<file path="src/rtl/hazard_ctrl.sv">
// Pipeline hazard controller for the 5-stage core: operand forwarding, multi-cycle
// load-use bubbles, data-memory busy freeze with sticky watchdog, and branch flush.
module hazard_ctrl #(
  parameter int unsigned REG_AW      = 5,
  parameter int unsigned LU_BUBBLES  = 1,
  parameter int unsigned MEM_TIMEOUT = 64
) (
  input  logic              clk,
  input  logic              rst_n,
  input  logic [REG_AW-1:0] rs1_d,
  input  logic [REG_AW-1:0] rs2_d,
  input  logic [REG_AW-1:0] rs1_e,
  input  logic [REG_AW-1:0] rs2_e,
  input  logic [REG_AW-1:0] rd_e,
  input  logic [REG_AW-1:0] rd_m,
  input  logic [REG_AW-1:0] rd_w,
  input  logic              reg_write_e,
  input  logic              reg_write_m,
  input  logic              reg_write_w,
  input  logic              mem_read_e,
  input  logic              pc_src_e,
  input  logic              mem_busy_m,
  output logic [1:0]        forward_ae,
  output logic [1:0]        forward_be,
  output logic              stall_f,
  output logic              stall_d,
  output logic              stall_e,
  output logic              stall_m,
  output logic              flush_d,
  output logic              flush_e,
  output logic              timeout_err
);

  localparam int unsigned LU_W = $clog2(LU_BUBBLES + 1);
  localparam int unsigned WT_W = $clog2(MEM_TIMEOUT + 1);
  localparam logic [LU_W-1:0] LU_INIT = LU_W'(LU_BUBBLES - 1);
  localparam logic [WT_W-1:0] WT_MAX  = WT_W'(MEM_TIMEOUT);

  localparam logic [1:0] S_RUN      = 2'd0;
  localparam logic [1:0] S_LU_STALL = 2'd1;
  localparam logic [1:0] S_MEM_WAIT = 2'd2;

  logic [1:0]      r_state;
  logic [LU_W-1:0] r_lu_cnt;
  logic [WT_W-1:0] r_wait_cnt;
  logic            r_timeout_err;

  logic [1:0]      w_state_nxt;
  logic [LU_W-1:0] w_lu_cnt_nxt;
  logic [WT_W-1:0] w_wait_cnt_nxt;
  logic            w_timeout_nxt;
  logic            w_lu_hit;
  logic [1:0]      w_fwd_a;
  logic [1:0]      w_fwd_b;
  logic            w_stall_fd;
  logic            w_stall_em;
  logic            w_flush_d;
  logic            w_flush_e;

  assign w_lu_hit = mem_read_e & reg_write_e & (rd_e != '0) &
                    ((rd_e == rs1_d) | (rd_e == rs2_d));

  always_comb begin
    w_fwd_a = 2'b00;
    if (reg_write_m && (rd_m != '0) && (rd_m == rs1_e))      w_fwd_a = 2'b01;
    else if (reg_write_w && (rd_w != '0) && (rd_w == rs1_e)) w_fwd_a = 2'b10;
    w_fwd_b = 2'b00;
    if (reg_write_m && (rd_m != '0) && (rd_m == rs2_e))      w_fwd_b = 2'b01;
    else if (reg_write_w && (rd_w != '0) && (rd_w == rs2_e)) w_fwd_b = 2'b10;
  end

  always_comb begin
    w_state_nxt    = r_state;
    w_lu_cnt_nxt   = r_lu_cnt;
    w_wait_cnt_nxt = r_wait_cnt;
    w_timeout_nxt  = r_timeout_err;
    w_stall_fd     = 1'b0;
    w_stall_em     = 1'b0;
    w_flush_d      = 1'b0;
    w_flush_e      = 1'b0;
    case (r_state)
      S_LU_STALL: begin
        if (mem_busy_m) begin
          w_stall_fd     = 1'b1;
          w_stall_em     = 1'b1;
          w_state_nxt    = S_MEM_WAIT;
          w_wait_cnt_nxt = WT_W'(1);
        end else begin
          w_stall_fd = 1'b1;
          w_flush_e  = 1'b1;
          if (r_lu_cnt <= LU_W'(1)) begin
            w_lu_cnt_nxt = '0;
            w_state_nxt  = S_RUN;
          end else begin
            w_lu_cnt_nxt = r_lu_cnt - LU_W'(1);
          end
        end
      end
      S_MEM_WAIT: begin
        if (mem_busy_m) begin
          w_stall_fd = 1'b1;
          w_stall_em = 1'b1;
          if (r_wait_cnt != WT_MAX) w_wait_cnt_nxt = r_wait_cnt + WT_W'(1);
          if (w_wait_cnt_nxt == WT_MAX) w_timeout_nxt = 1'b1;
        end else begin
          w_wait_cnt_nxt = '0;
          w_state_nxt    = S_RUN;
          if (pc_src_e) begin
            w_flush_d = 1'b1;
            w_flush_e = 1'b1;
          end else if (w_lu_hit) begin
            w_stall_fd = 1'b1;
            w_flush_e  = 1'b1;
            if (LU_BUBBLES > 1) begin
              w_state_nxt  = S_LU_STALL;
              w_lu_cnt_nxt = LU_INIT;
            end
          end
          // bubbles frozen by the memory wait resume and outrank a fresh load-use count
          if (r_lu_cnt != '0) begin
            w_state_nxt  = S_LU_STALL;
            w_lu_cnt_nxt = r_lu_cnt;
          end
        end
      end
      default: begin
        if (mem_busy_m) begin
          w_stall_fd     = 1'b1;
          w_stall_em     = 1'b1;
          w_state_nxt    = S_MEM_WAIT;
          w_wait_cnt_nxt = WT_W'(1);
        end else if (pc_src_e) begin
          w_flush_d = 1'b1;
          w_flush_e = 1'b1;
        end else if (w_lu_hit) begin
          w_stall_fd = 1'b1;
          w_flush_e  = 1'b1;
          if (LU_BUBBLES > 1) begin
            w_state_nxt  = S_LU_STALL;
            w_lu_cnt_nxt = LU_INIT;
          end
        end
      end
    endcase
  end

  always_ff @(posedge clk or negedge rst_n) begin
    if (!rst_n) begin
      r_state       <= S_RUN;
      r_lu_cnt      <= '0;
      r_wait_cnt    <= '0;
      r_timeout_err <= 1'b0;
    end else begin
      r_state       <= w_state_nxt;
      r_lu_cnt      <= w_lu_cnt_nxt;
      r_wait_cnt    <= w_wait_cnt_nxt;
      r_timeout_err <= w_timeout_nxt;
    end
  end

  assign forward_ae  = w_fwd_a & {2{rst_n}};
  assign forward_be  = w_fwd_b & {2{rst_n}};
  assign stall_f     = w_stall_fd & rst_n;
  assign stall_d     = w_stall_fd & rst_n;
  assign stall_e     = w_stall_em & rst_n;
  assign stall_m     = w_stall_em & rst_n;
  assign flush_d     = w_flush_d & rst_n;
  assign flush_e     = w_flush_e & rst_n;
  assign timeout_err = r_timeout_err;

endmodule

</file>
<file path="config.mk">
export PLATFORM = ihp-sg13g2
export DESIGN_NAME = hazard_ctrl
export DESIGN_NICKNAME = d
export VERILOG_FILES = /design/src/rtl/hazard_ctrl.sv
export SDC_FILE = /design/constraint.sdc
export NUM_CORES = 1
export LEC_CHECK = 0
export ABC_AREA = 1
export BUFFER_PORTS_ARGS = -buffer_cell sg13g2_buf_2
export CAP_MARGIN = 20
export CORE_AREA = 18 18 81 84
export CTS_CLUSTER_DIAMETER = 40
export DETAILED_ROUTE_END_ITERATION = 7
export DIE_AREA = 0 0 99 102
export HOLD_SLACK_MARGIN = 0.15
export PLACE_DENSITY = 0.74
export SYNTH_ARGS = -nofsm -noshare
export SYNTH_HDL_FRONTEND = slang
export SYNTH_SLANG_ARGS = --single-unit
</file>
<file path="constraint.sdc">
create_clock -name clk -period 2.45 [get_ports clk]
set_input_delay 0.1225 -clock clk [delete_from_list [all_inputs] [get_ports clk]]
set_output_delay 0.1225 -clock clk [all_outputs]
set_load 0.005 [all_outputs]
</file>
==> results.md, run 1 <==
- Antenna violations before repair: 0
- # Taps: 0
- Reg2Reg Depth: 6
- Post-synthesis sequential area ratio: 26.21%
- Fill cells: 246
- Setup TNS: 0 ns
- Pwr dens: 161.9 nW/um2
- Count of cell types in the netlist: 19
- # diodes: 0
- Metal4 Routed Length: 147 um
- Post-DP HPWL: 3.571 mm
- Clock skew: 0.0009188 ns
- R2r startpoint: r_wait_cnt[1]
- Nets: 238
- Die Width: 99 um
- Post-CTS sizing: 0
- Gr usage total: 5.695%
- Max Fclk: 872.4 MHz
- Height of the chip: 102 um
- Reg2reg end: timeout_err
- # Post-CTS Setup Buffers: 0
- Remaining DRCs: 0
- DR WL Metal3: 1.599 mm
- Area grow syn2layout: 30.64%
- Clock buffer depth: 2
- Clock Latency Late Sink: 0.15 ns
- Sw power: 0.00008001 W
- Status: finished, final reports clean
- DR vias/cell: 5.289
- Layout cell share with drive strength beyond 1: 30.41%
- Worst Path Required: 2.49 ns
- Final Max Tran Viols: 0
- Buffers on Ports: 53
- Drt first pass iters: 4
- Net Count, Synth: 181
- Max-fanout violation count: 0
- Startpoint Class: input port
- CP Max Fanout: 6
- Clock share of power: 16.2%
- Crit path capture type: flip-flop
- Total gr overflow: 0
- Design area: 2197 um2
- WHS: 0.2073 ns
- Reg2reg setup slack: 1.48 ns
- Hold buffers post-CTS: 1
- First-pass GRT wire length: 6.321 mm
- WL Metal2: 2.307 mm
- Initial DRC count: 57
- Power share of the combinational group: 25.9%
- Finish-stage setup viols: 0
- Int Power: 0.0002755 W
- Arrival @ worst endpoint: 1.19 ns
- Flops & latches, synth: 9
- Period utilisation layout: 46.79%
- Gpl congestion: 0.5650
- CTS Buf Count: 3
- TritonCTS clock tree: done
- Drt wl/cell: 20.90 um
- I/O pin cnt: 54
- Tightest Pin Transition: 0.1934 ns
- Layout Cells excl Fill: 194
- Core ar.: 4010 um2
- Seq pwr share: 57.9%
- Yosys Warn Count: 1
- Mapped Cells: 138
- Leakage: 123.0 nW
- Antenna viol nets, final: 0
- Share of Yosys cell area claimed by the top area cell type: 26.21%
- Initial core utilization: 41.95%
- Max-Cap Viols: 0
- Die area: 10100 um2
- Top post-synthesis cells by area: dfrbpq_1, xnor2_1, nand2_1
- Core Rows: 17
- Synthesized area per cell: 12.19 um2
- Worst vdd ir: 2347 uV
- Dpl cells: 189
- H-Tree Depth: 1
- Final hold viol count: 0
- Vias in the first global route: 1029
- Minimum clock period: 1.146 ns
- Total Wirelength: 4.054 mm
- Kind of critical path: in2reg
- Clk root buf: buf_2
- Clock Sinks: 9
- Yosys top cell by area: dfrbpq_1
- Unrepaired setup endpoints after global routing: false
- Post-layout util: 54.80%
- Sw frac: 22.50%
- DR vias: 1026
- Area of the mapped netlist: 1682 um2
- Largest net degree at the start of global routing: 9
- Slew headroom: 92.29%
- Worst min path class: in2async
- Clock Pin Slew Worst Setup and Hold Paths: 0.06 ns
- DP Area: 2148 um2
stage by stage:
stage                      power, W  worst slack (ns)
final                     0.0003556             1.304
after global routing      0.0003750             1.142
after CTS                 0.0003572             1.292
after detailed placement  0.0002996             1.424
after global placement    0.0002973             1.441
after floorplan           0.0002544             1.614
cell type report:
class                   count  area, um2  area share [%]
multi-input cells         111       1138           51.78
inverters                  15      81.65           3.716
clock buffers               3      27.22           1.239
repair buffers             55      504.4           22.96
flip-flops and latches      9      440.9           20.07
clock inverters             1      5.443          0.2477
worst max path at each step:
stage / startpoint / end / slack, ns / depth (start not counted)
detailed placement: rst_n / forward_be[1] / 1.42 / 7
finish: mem_busy_m / timeout_err / 1.30 / 10
floorplan: r_wait_cnt[1] / timeout_err / 1.61 / 6
global route: mem_busy_m / timeout_err / 1.14 / 10
global placement: rst_n / forward_be[1] / 1.44 / 7
CTS: mem_busy_m / timeout_err / 1.29 / 10
synthesized netlist by cell type:
library cell  number
nand3_1            9
xor2_1            10
nor2_1            15
nand4_1            3
xnor2_1           23
inv_1             15
buf_1              3
o21ai_1            7
nor3_2             1
and2_1             2
a22oi_1            1
nor3_1             4
nand2b_1           2
a21oi_1            3
nor2b_1            1
nor4_1             3
dfrbpq_1           9
nand2_2            2
nand2_1           25
cell usage in the layout, fill, tap and decap left out:
master,instances
buf_2,56
nand2_1,25
xnor2_1,23
inv_1,16
nor2_1,15
xor2_1,10
nand3_1,9
dfrbpq_1,9
o21ai_1,7
nor3_1,4
nor4_1,3
nand4_1,3
a21oi_1,3
and2_1,2
nand2b_1,2
nand2_2,2
nor3_2,1
a22oi_1,1
nor2b_1,1
dlygate4sd3_1,1
buf_1,1
state kept, by name (all words and copies together) (netlist names):
| register | flops |
|---|---|
| r_wait_cnt | 7 |
| timeout_err | 1 |
| r_state | 1 |
cell families after synthesis:
logic type	after synthesis	synth area share (%)
AOI/OAI and AO/OA	11	6.039
xor gates and xnor gates	33	28.48
buffers and inverters	18	6.149
DFF	9	26.21
and+or+nand+nor	67	33.12
metal layers:
metal | GRT usage, % | share of wire, % | vias up
Metal2 | 15.66 | 57 | 444
Metal3 | 7.915 | 39 | 27
Metal5 | 0 | 0 | -
Metal1 | - | - | 555
Metal4 | 0 | 3.6 | 0
critical path, stage by stage:
cell and delay (ns):
dlygate4sd3_1 0.35, buf_2 0.10, nand2_1 0.10, inv_1 0.12
nand2_1 0.08, nor2_1 0.07, nand2_1 0.06, nor2b_1 0.07
nand3_1 0.09, nand2_1 0.04
power by group through the flow:
stage	sequential, W	clock, W	combinational (W)
after floorplan	0.000208	0	0.0000460
after global placement	0.000209	0	0.0000884
after detailed placement	0.000209	0	0.0000906
after CTS	0.000206	0.0000593	0.0000921
after global routing	0.000206	0.0000669	0.000102
final	0.000206	0.0000575	0.0000922
Note: power is estimated with default switching activity, not from simulation.
==> inputs of run 2 (changes only) <==
==> constraint.sdc (replaced) <==
create_clock -name clk -period 1.15 [get_ports clk]
set_input_delay 0.0575 -clock clk [delete_from_list [all_inputs] [get_ports clk]]
set_output_delay 0.0575 -clock clk [all_outputs]
set_load 0.005 [all_outputs]
==> run 2 against run 1 <==
Register-to-register slack lost 1.3 ns. Clock-buffer cell count is the same. Critical path depth is the same. Sequential power grew 110%. Critical path type unchanged.
==> results.md, run 2 (synthesized netlist as in run 1, its figures left out) <==
- CP cell instances: dlygate4sd3_1, buf_2, nand2_1, inv_1, nand2_1, nor2_1, nand2_1, nor2b_1, nand3_1, nand2_1
- Worst min path class: reg2reg
- R2r startpoint: r_wait_cnt[1]
- Layout cell share with drive strength beyond 1: 30.10%
- Worst setup margin: 0.07891 ns
- Cell mode on critical path: nand2_1
- Fill cells: 244
- Setup TNS: 0 ns
- Crit. path cell count: 10
- Peak per-stage delay on the critical path: 0.34 ns
- Core Rows: 17
- Metal4 Routed Length: 145 um
- Gr usage total: 5.945%
- Arrival @ worst endpoint: 1.11 ns
- Buffers & Inverters on Critical Path: 3
- Crit path capture type: flip-flop
- DP Worst Slack: 0.1851 ns
- Reg2reg setup slack: 0.14 ns
- Startpoint Class: input port
- Area grow syn2layout: 32.04%
- Multi-input gate area in the final layout: 1138 um2
- Nets: 240
- # Taps: 0
- Unrepaired setup endpoints after global routing: false
- TritonCTS clock tree: done
- Post-DP HPWL: 3.772 mm
- Clock Pin Slew Worst Setup and Hold Paths: 0.05 ns
- Antenna violations before repair: 0
- Tightest Pin Transition: 0.1785 ns
- Reg2Reg Depth: 6
- H-Tree Depth: 1
- Hold-critical path depth: 2
- Status: finished, final reports clean
- Total gr overflow: 0
- Die Width: 99 um
- Finish-stage setup viols: 0
- Max reg flops: 7
- Largest net degree at the start of global routing: 7
- Post-layout util: 55.38%
- Max-fanout violation count: 0
- Initial core utilization: 41.95%
- Worst Path Required: 1.19 ns
- Critical-path top delay cell: dlygate4sd3_1
- Reg2reg end: timeout_err
- WL Metal2: 2.429 mm
- Remaining DRCs: 0
- Slew headroom: 92.88%
- Drt first pass iters: 4
- Gpl congestion: 0.5590
- Drt wl/cell: 21.68 um
- Vias in the first global route: 1057
- Leakage: 122.3 nW
- Max Fclk: 933.6 MHz
- Clock Sinks: 9
- Biggest register: r_wait_cnt
- Clock buffer depth: 2
- Clk root buf: buf_2
- Die area: 10100 um2
- Clock skew: 0.0005276 ns
- Minimum clock period: 1.071 ns
- Worst vdd ir: 6685 uV
- Most frequent cells in the layout: buf_2, nand2_1, xnor2_1
- Max-Cap Viols: 0
- Height of the chip: 102 um
- Post-CTS sizing: 0
- Pwr dens: 343.7 nW/um2
- DR WL Metal3: 1.674 mm
- Crit path max-delay family: buffers and inverters
- # Post-CTS Setup Buffers: 0
- Antenna viol nets, final: 0
- Most common cell after layout, fill and taps aside: buf_2
- Core ar.: 4010 um2
- CP Max Fanout: 6
- # diodes: 0
- Register area: 440.9 um2
- First-pass GRT wire length: 6.544 mm
- Buffers on Ports: 53
- I/O pin cnt: 54
- Final Max Tran Viols: 0
- Hold EP: timeout_err
- CTS Buf Count: 3
- HP Start: timeout_err
- DR vias/cell: 5.270
- Initial DRC count: 87
- Period utilisation layout: 93.14%
- Clock Latency Late Sink: 0.15 ns
- DR vias: 1033
- Kind of critical path: in2reg
- Total Wirelength: 4.249 mm
- Final hold viol count: 0
## run 2: changes by cell type in the layout (fill, tap and decap cells not counted), sizes merged
cell,delta
dlygate4sd3,+1
buf,+1
## run 2: worst max path at each step
stage                             start  slack [ns]           to
after floorplan           r_wait_cnt[1]        0.31  timeout_err
after global placement    r_wait_cnt[1]        0.26  timeout_err
after detailed placement  r_wait_cnt[1]        0.19  timeout_err
after CTS                    mem_busy_m        0.08  timeout_err
after global routing      r_wait_cnt[1]       0.006  timeout_err
final                        mem_busy_m        0.08  timeout_err
## run 2: stage by stage
stage / cell area [um2] / instances / power [W] / hold slack (ns)
floorplan: 1682 / 138 / 0.0005419 / 0.1404
global placement: 2156 / 190 / 0.0006353 / 0.1841
detailed placement: 2156 / 190 / 0.0006427 / 0.1872
CTS: 2221 / 196 / 0.0007681 / 0.3002
global route: 2221 / 196 / 0.0008013 / 0.3157
finish: 2221 / 196 / 0.0007633 / 0.2961
## run 2: worst register-to-register path: cells and delay by family, from the launching register on
family	cells	stage delay [ns]
simple gates	5	0.52
compound gates	1	0.13
flops	1	0.24
## run 2: what timing repair did
action / in CTS / in global routing
setup endpoints to repair: 0 / 1
endpoints found under the hold margin: 3 / 0
hold buffers: 2 / 0
## run 2: power breakdown
group          internal [W]  switching [W]
registers          0.000430     0.00000941
clock network     0.0000544      0.0000670
logic              0.000105      0.0000975
total              0.000589       0.000174
## run 2: per-layer routing
layer / GRT usage [%] / part of all wire (%) / vias up
Metal1: - / - / 561
Metal2: 16.03 / 57 / 443
Metal3: 8.287 / 39 / 29
Metal4: 0.2821 / 3.4 / 0
Metal5: 0 / 0 / -
## run 2: area by class of cell
type	count	share of cell area, %
Timing Repair Buffer	57	23.77
Inverter	15	3.676
Clock inverter	1	0.2451
Multi-Input combinational cell	111	51.23
Sequential cell	9	19.85
Clock buffer	3	1.225
==> inputs of run 3 (changes only) <==
--- a/config.mk
+++ b/config.mk
@@ -14,6 +14,7 @@
 export DIE_AREA = 0 0 99 102
 export HOLD_SLACK_MARGIN = 0.15
 export PLACE_DENSITY = 0.74
+export RECOVER_POWER = 100
 export SYNTH_ARGS = -nofsm -noshare
 export SYNTH_HDL_FRONTEND = slang
 export SYNTH_SLANG_ARGS = --single-unit
==> constraint.sdc (replaced) <==
create_clock -name clk -period 1.2 [get_ports clk]
set_input_delay 0.06 -clock clk [delete_from_list [all_inputs] [get_ports clk]]
set_output_delay 0.06 -clock clk [all_outputs]
set_load 0.005 [all_outputs]
==> run 3 against run 2 <==
Worst setup slack gained 0.017 ns. Combinational power shrank 5%. Cell count shrank 0.51%. Non-clock buffer count shrank 1. Via count is essentially flat. Sequential share of layout area grew 0.26 points. Final area shrank 1.3%. Hold slack lost 0.0026 ns. Sequential power shrank 4.5%. Die area is the same. Power shrank 4.6%. Clock-buffer cell count is the same. Largest cell class unchanged.
==> results.md, run 3 (synthesized netlist as in run 1, its figures left out) <==
- Status: finished, final reports clean
- Gpl congestion: 0.5615
- # Post-CTS Setup Buffers: 0
- Largest net degree at the start of global routing: 9
- Pwr dens: 332.3 nW/um2
- DP Worst Slack: 0.2397 ns
- Initial DRC count: 62
- Clk root buf: buf_2
- Arrival @ worst endpoint: 1.15 ns
- Layout cell share with drive strength beyond 1: 24.62%
- Tightest Pin Transition: 0.2145 ns
- Buffers on Ports: 53
- Minimum clock period: 1.104 ns
- Clock Sinks: 9
- Core Rows: 17
- Nets: 239
- Finish-stage setup viols: 0
- # Taps: 0
- Max reg flops: 7
- Final hold viol count: 0
- Gr usage total: 5.997%
- Drt first pass iters: 4
- DP Area: 2148 um2
- H-Tree Depth: 1
- Worst min path class: reg2reg
- Power share of the combinational group: 26.2%
- Die area: 10100 um2
- Total gr overflow: 0
- CTS Buf Count: 3
- Clock Pin Slew Worst Setup and Hold Paths: 0.06 ns
- Sw frac: 22.84%
- Design area: 2192 um2
- Setup TNS: 0 ns
- Clock Latency Late Sink: 0.16 ns
- Total Wirelength: 4.294 mm
- DR vias/cell: 5.303
- Max-fanout violation count: 0
- Sw power: 0.0001663 W
- Vias in the first global route: 1082
- DR vias: 1034
- Post-CTS sizing: 0
- Max-Cap Viols: 0
- Worst vdd ir: 1872 uV
- Antenna violations before repair: 0
- Period utilisation layout: 92.03%
- Most frequent cells in the layout: buf_2, nand2_1, xnor2_1
- Max Fclk: 905.5 MHz
- Worst setup margin: 0.09564 ns
- Initial core utilization: 41.95%
- Post-layout util: 54.66%
- I/O pin cnt: 54
- TritonCTS clock tree: done
- Leakage: 122.1 nW
- Die Width: 99 um
- Kind of critical path: in2reg
- Antenna viol nets, final: 0
- Clock buffer depth: 2
- Post-DP HPWL: 3.684 mm
- Slew headroom: 91.44%
- Clock share of power: 16.2%
- CP Max Fanout: 6
- First-pass GRT wire length: 6.652 mm
- Height of the chip: 102 um
- Clock skew: 0.002008 ns
- Most common cell after layout, fill and taps aside: buf_2
- Final Max Tran Viols: 0
- Startpoint Class: input port
- # diodes: 0
- Worst Path Required: 1.25 ns
- Unrepaired setup endpoints after global routing: false
- Seq pwr share: 57.6%
- Area grow syn2layout: 30.31%
- Biggest register: r_wait_cnt
- Core ar.: 4010 um2
- Crit path capture type: flip-flop
- Int Power: 0.0005618 W
- Remaining DRCs: 0
- Drt wl/cell: 22.02 um
-- run 3: cell count changes in the layout (fill, tap and decap cells not counted) --
cell	change
nand2_2	-1
buf_1	+9
nand2_1	+1
buf_2	-10
-- run 3: per-stage QoR --
step / power (W) / hold WS (ns) / instances
floorplan: 0.0005193 / 0.1429 / 138
global placement: 0.0006085 / 0.1877 / 189
detailed placement: 0.0006140 / 0.1860 / 189
CTS: 0.0007344 / 0.2920 / 195
global route: 0.0007666 / 0.3139 / 195
finish: 0.0007283 / 0.2935 / 195
-- run 3: timing repair --
action,CTS,global route
hold buffers,2,0
endpoints found under the setup margin,0,0
hold endpoints to repair,5,0
-- run 3: layer usage --
metal   global-route usage [%]  up-vias  routed length [um]  share of wire, %
Metal3                   8.919       30                1719                40
Metal2                   15.66      448                2374                55
Metal4                 0.09403        0                 200               4.7
Metal5                       0        -                   0                 0
Metal1                       -      556                   -                 -
-- run 3: final cells by class --
class | count | area [um2]
Fill cell | 251 | 1818
Sequential cell | 9 | 440.9
Multi-Input combinational cell | 111 | 1134
Clock inverter | 1 | 5.443
Inverter | 15 | 81.65
Timing Repair Buffer | 56 | 502.6
Clock buffer | 3 | 27.22
-- run 3: worst paths after layout --
kind | slack (ns) | cells after the start | end | from
setup / recovery | 0.1 | 10 | timeout_err | mem_busy_m
hold / removal | 0.29 | 1 | r_wait_cnt[0] | r_state[1]
setup reg to reg | 0.16 | 6 | timeout_err | r_wait_cnt[1]
hold reg to reg | 0.29 | 1 | r_wait_cnt[0] | r_state[1]
max in group asynchronous | 0.42 | 3 | r_state[1] | rst_n
min in group asynchronous | 0.49 | 2 | r_wait_cnt[4] | rst_n
-- run 3: worst max-delay path: stages --
cell and delay (ns):
dlygate4sd3_1 0.35, buf_2 0.10, nand2_1 0.10, inv_1 0.12
nand2_1 0.08, nor2_1 0.08, nand2_1 0.06, nor2b_1 0.07
nand3_1 0.09, nand2_1 0.04
-- run 3: power groups by stage --
stage                     clock, W  sequential, W  combinational, W
after floorplan                  0       0.000425         0.0000939
after global placement           0       0.000426          0.000182
after detailed placement         0       0.000427          0.000187
after CTS                 0.000122       0.000421          0.000192
after global routing      0.000137       0.000420          0.000210
final                     0.000118       0.000420          0.000191
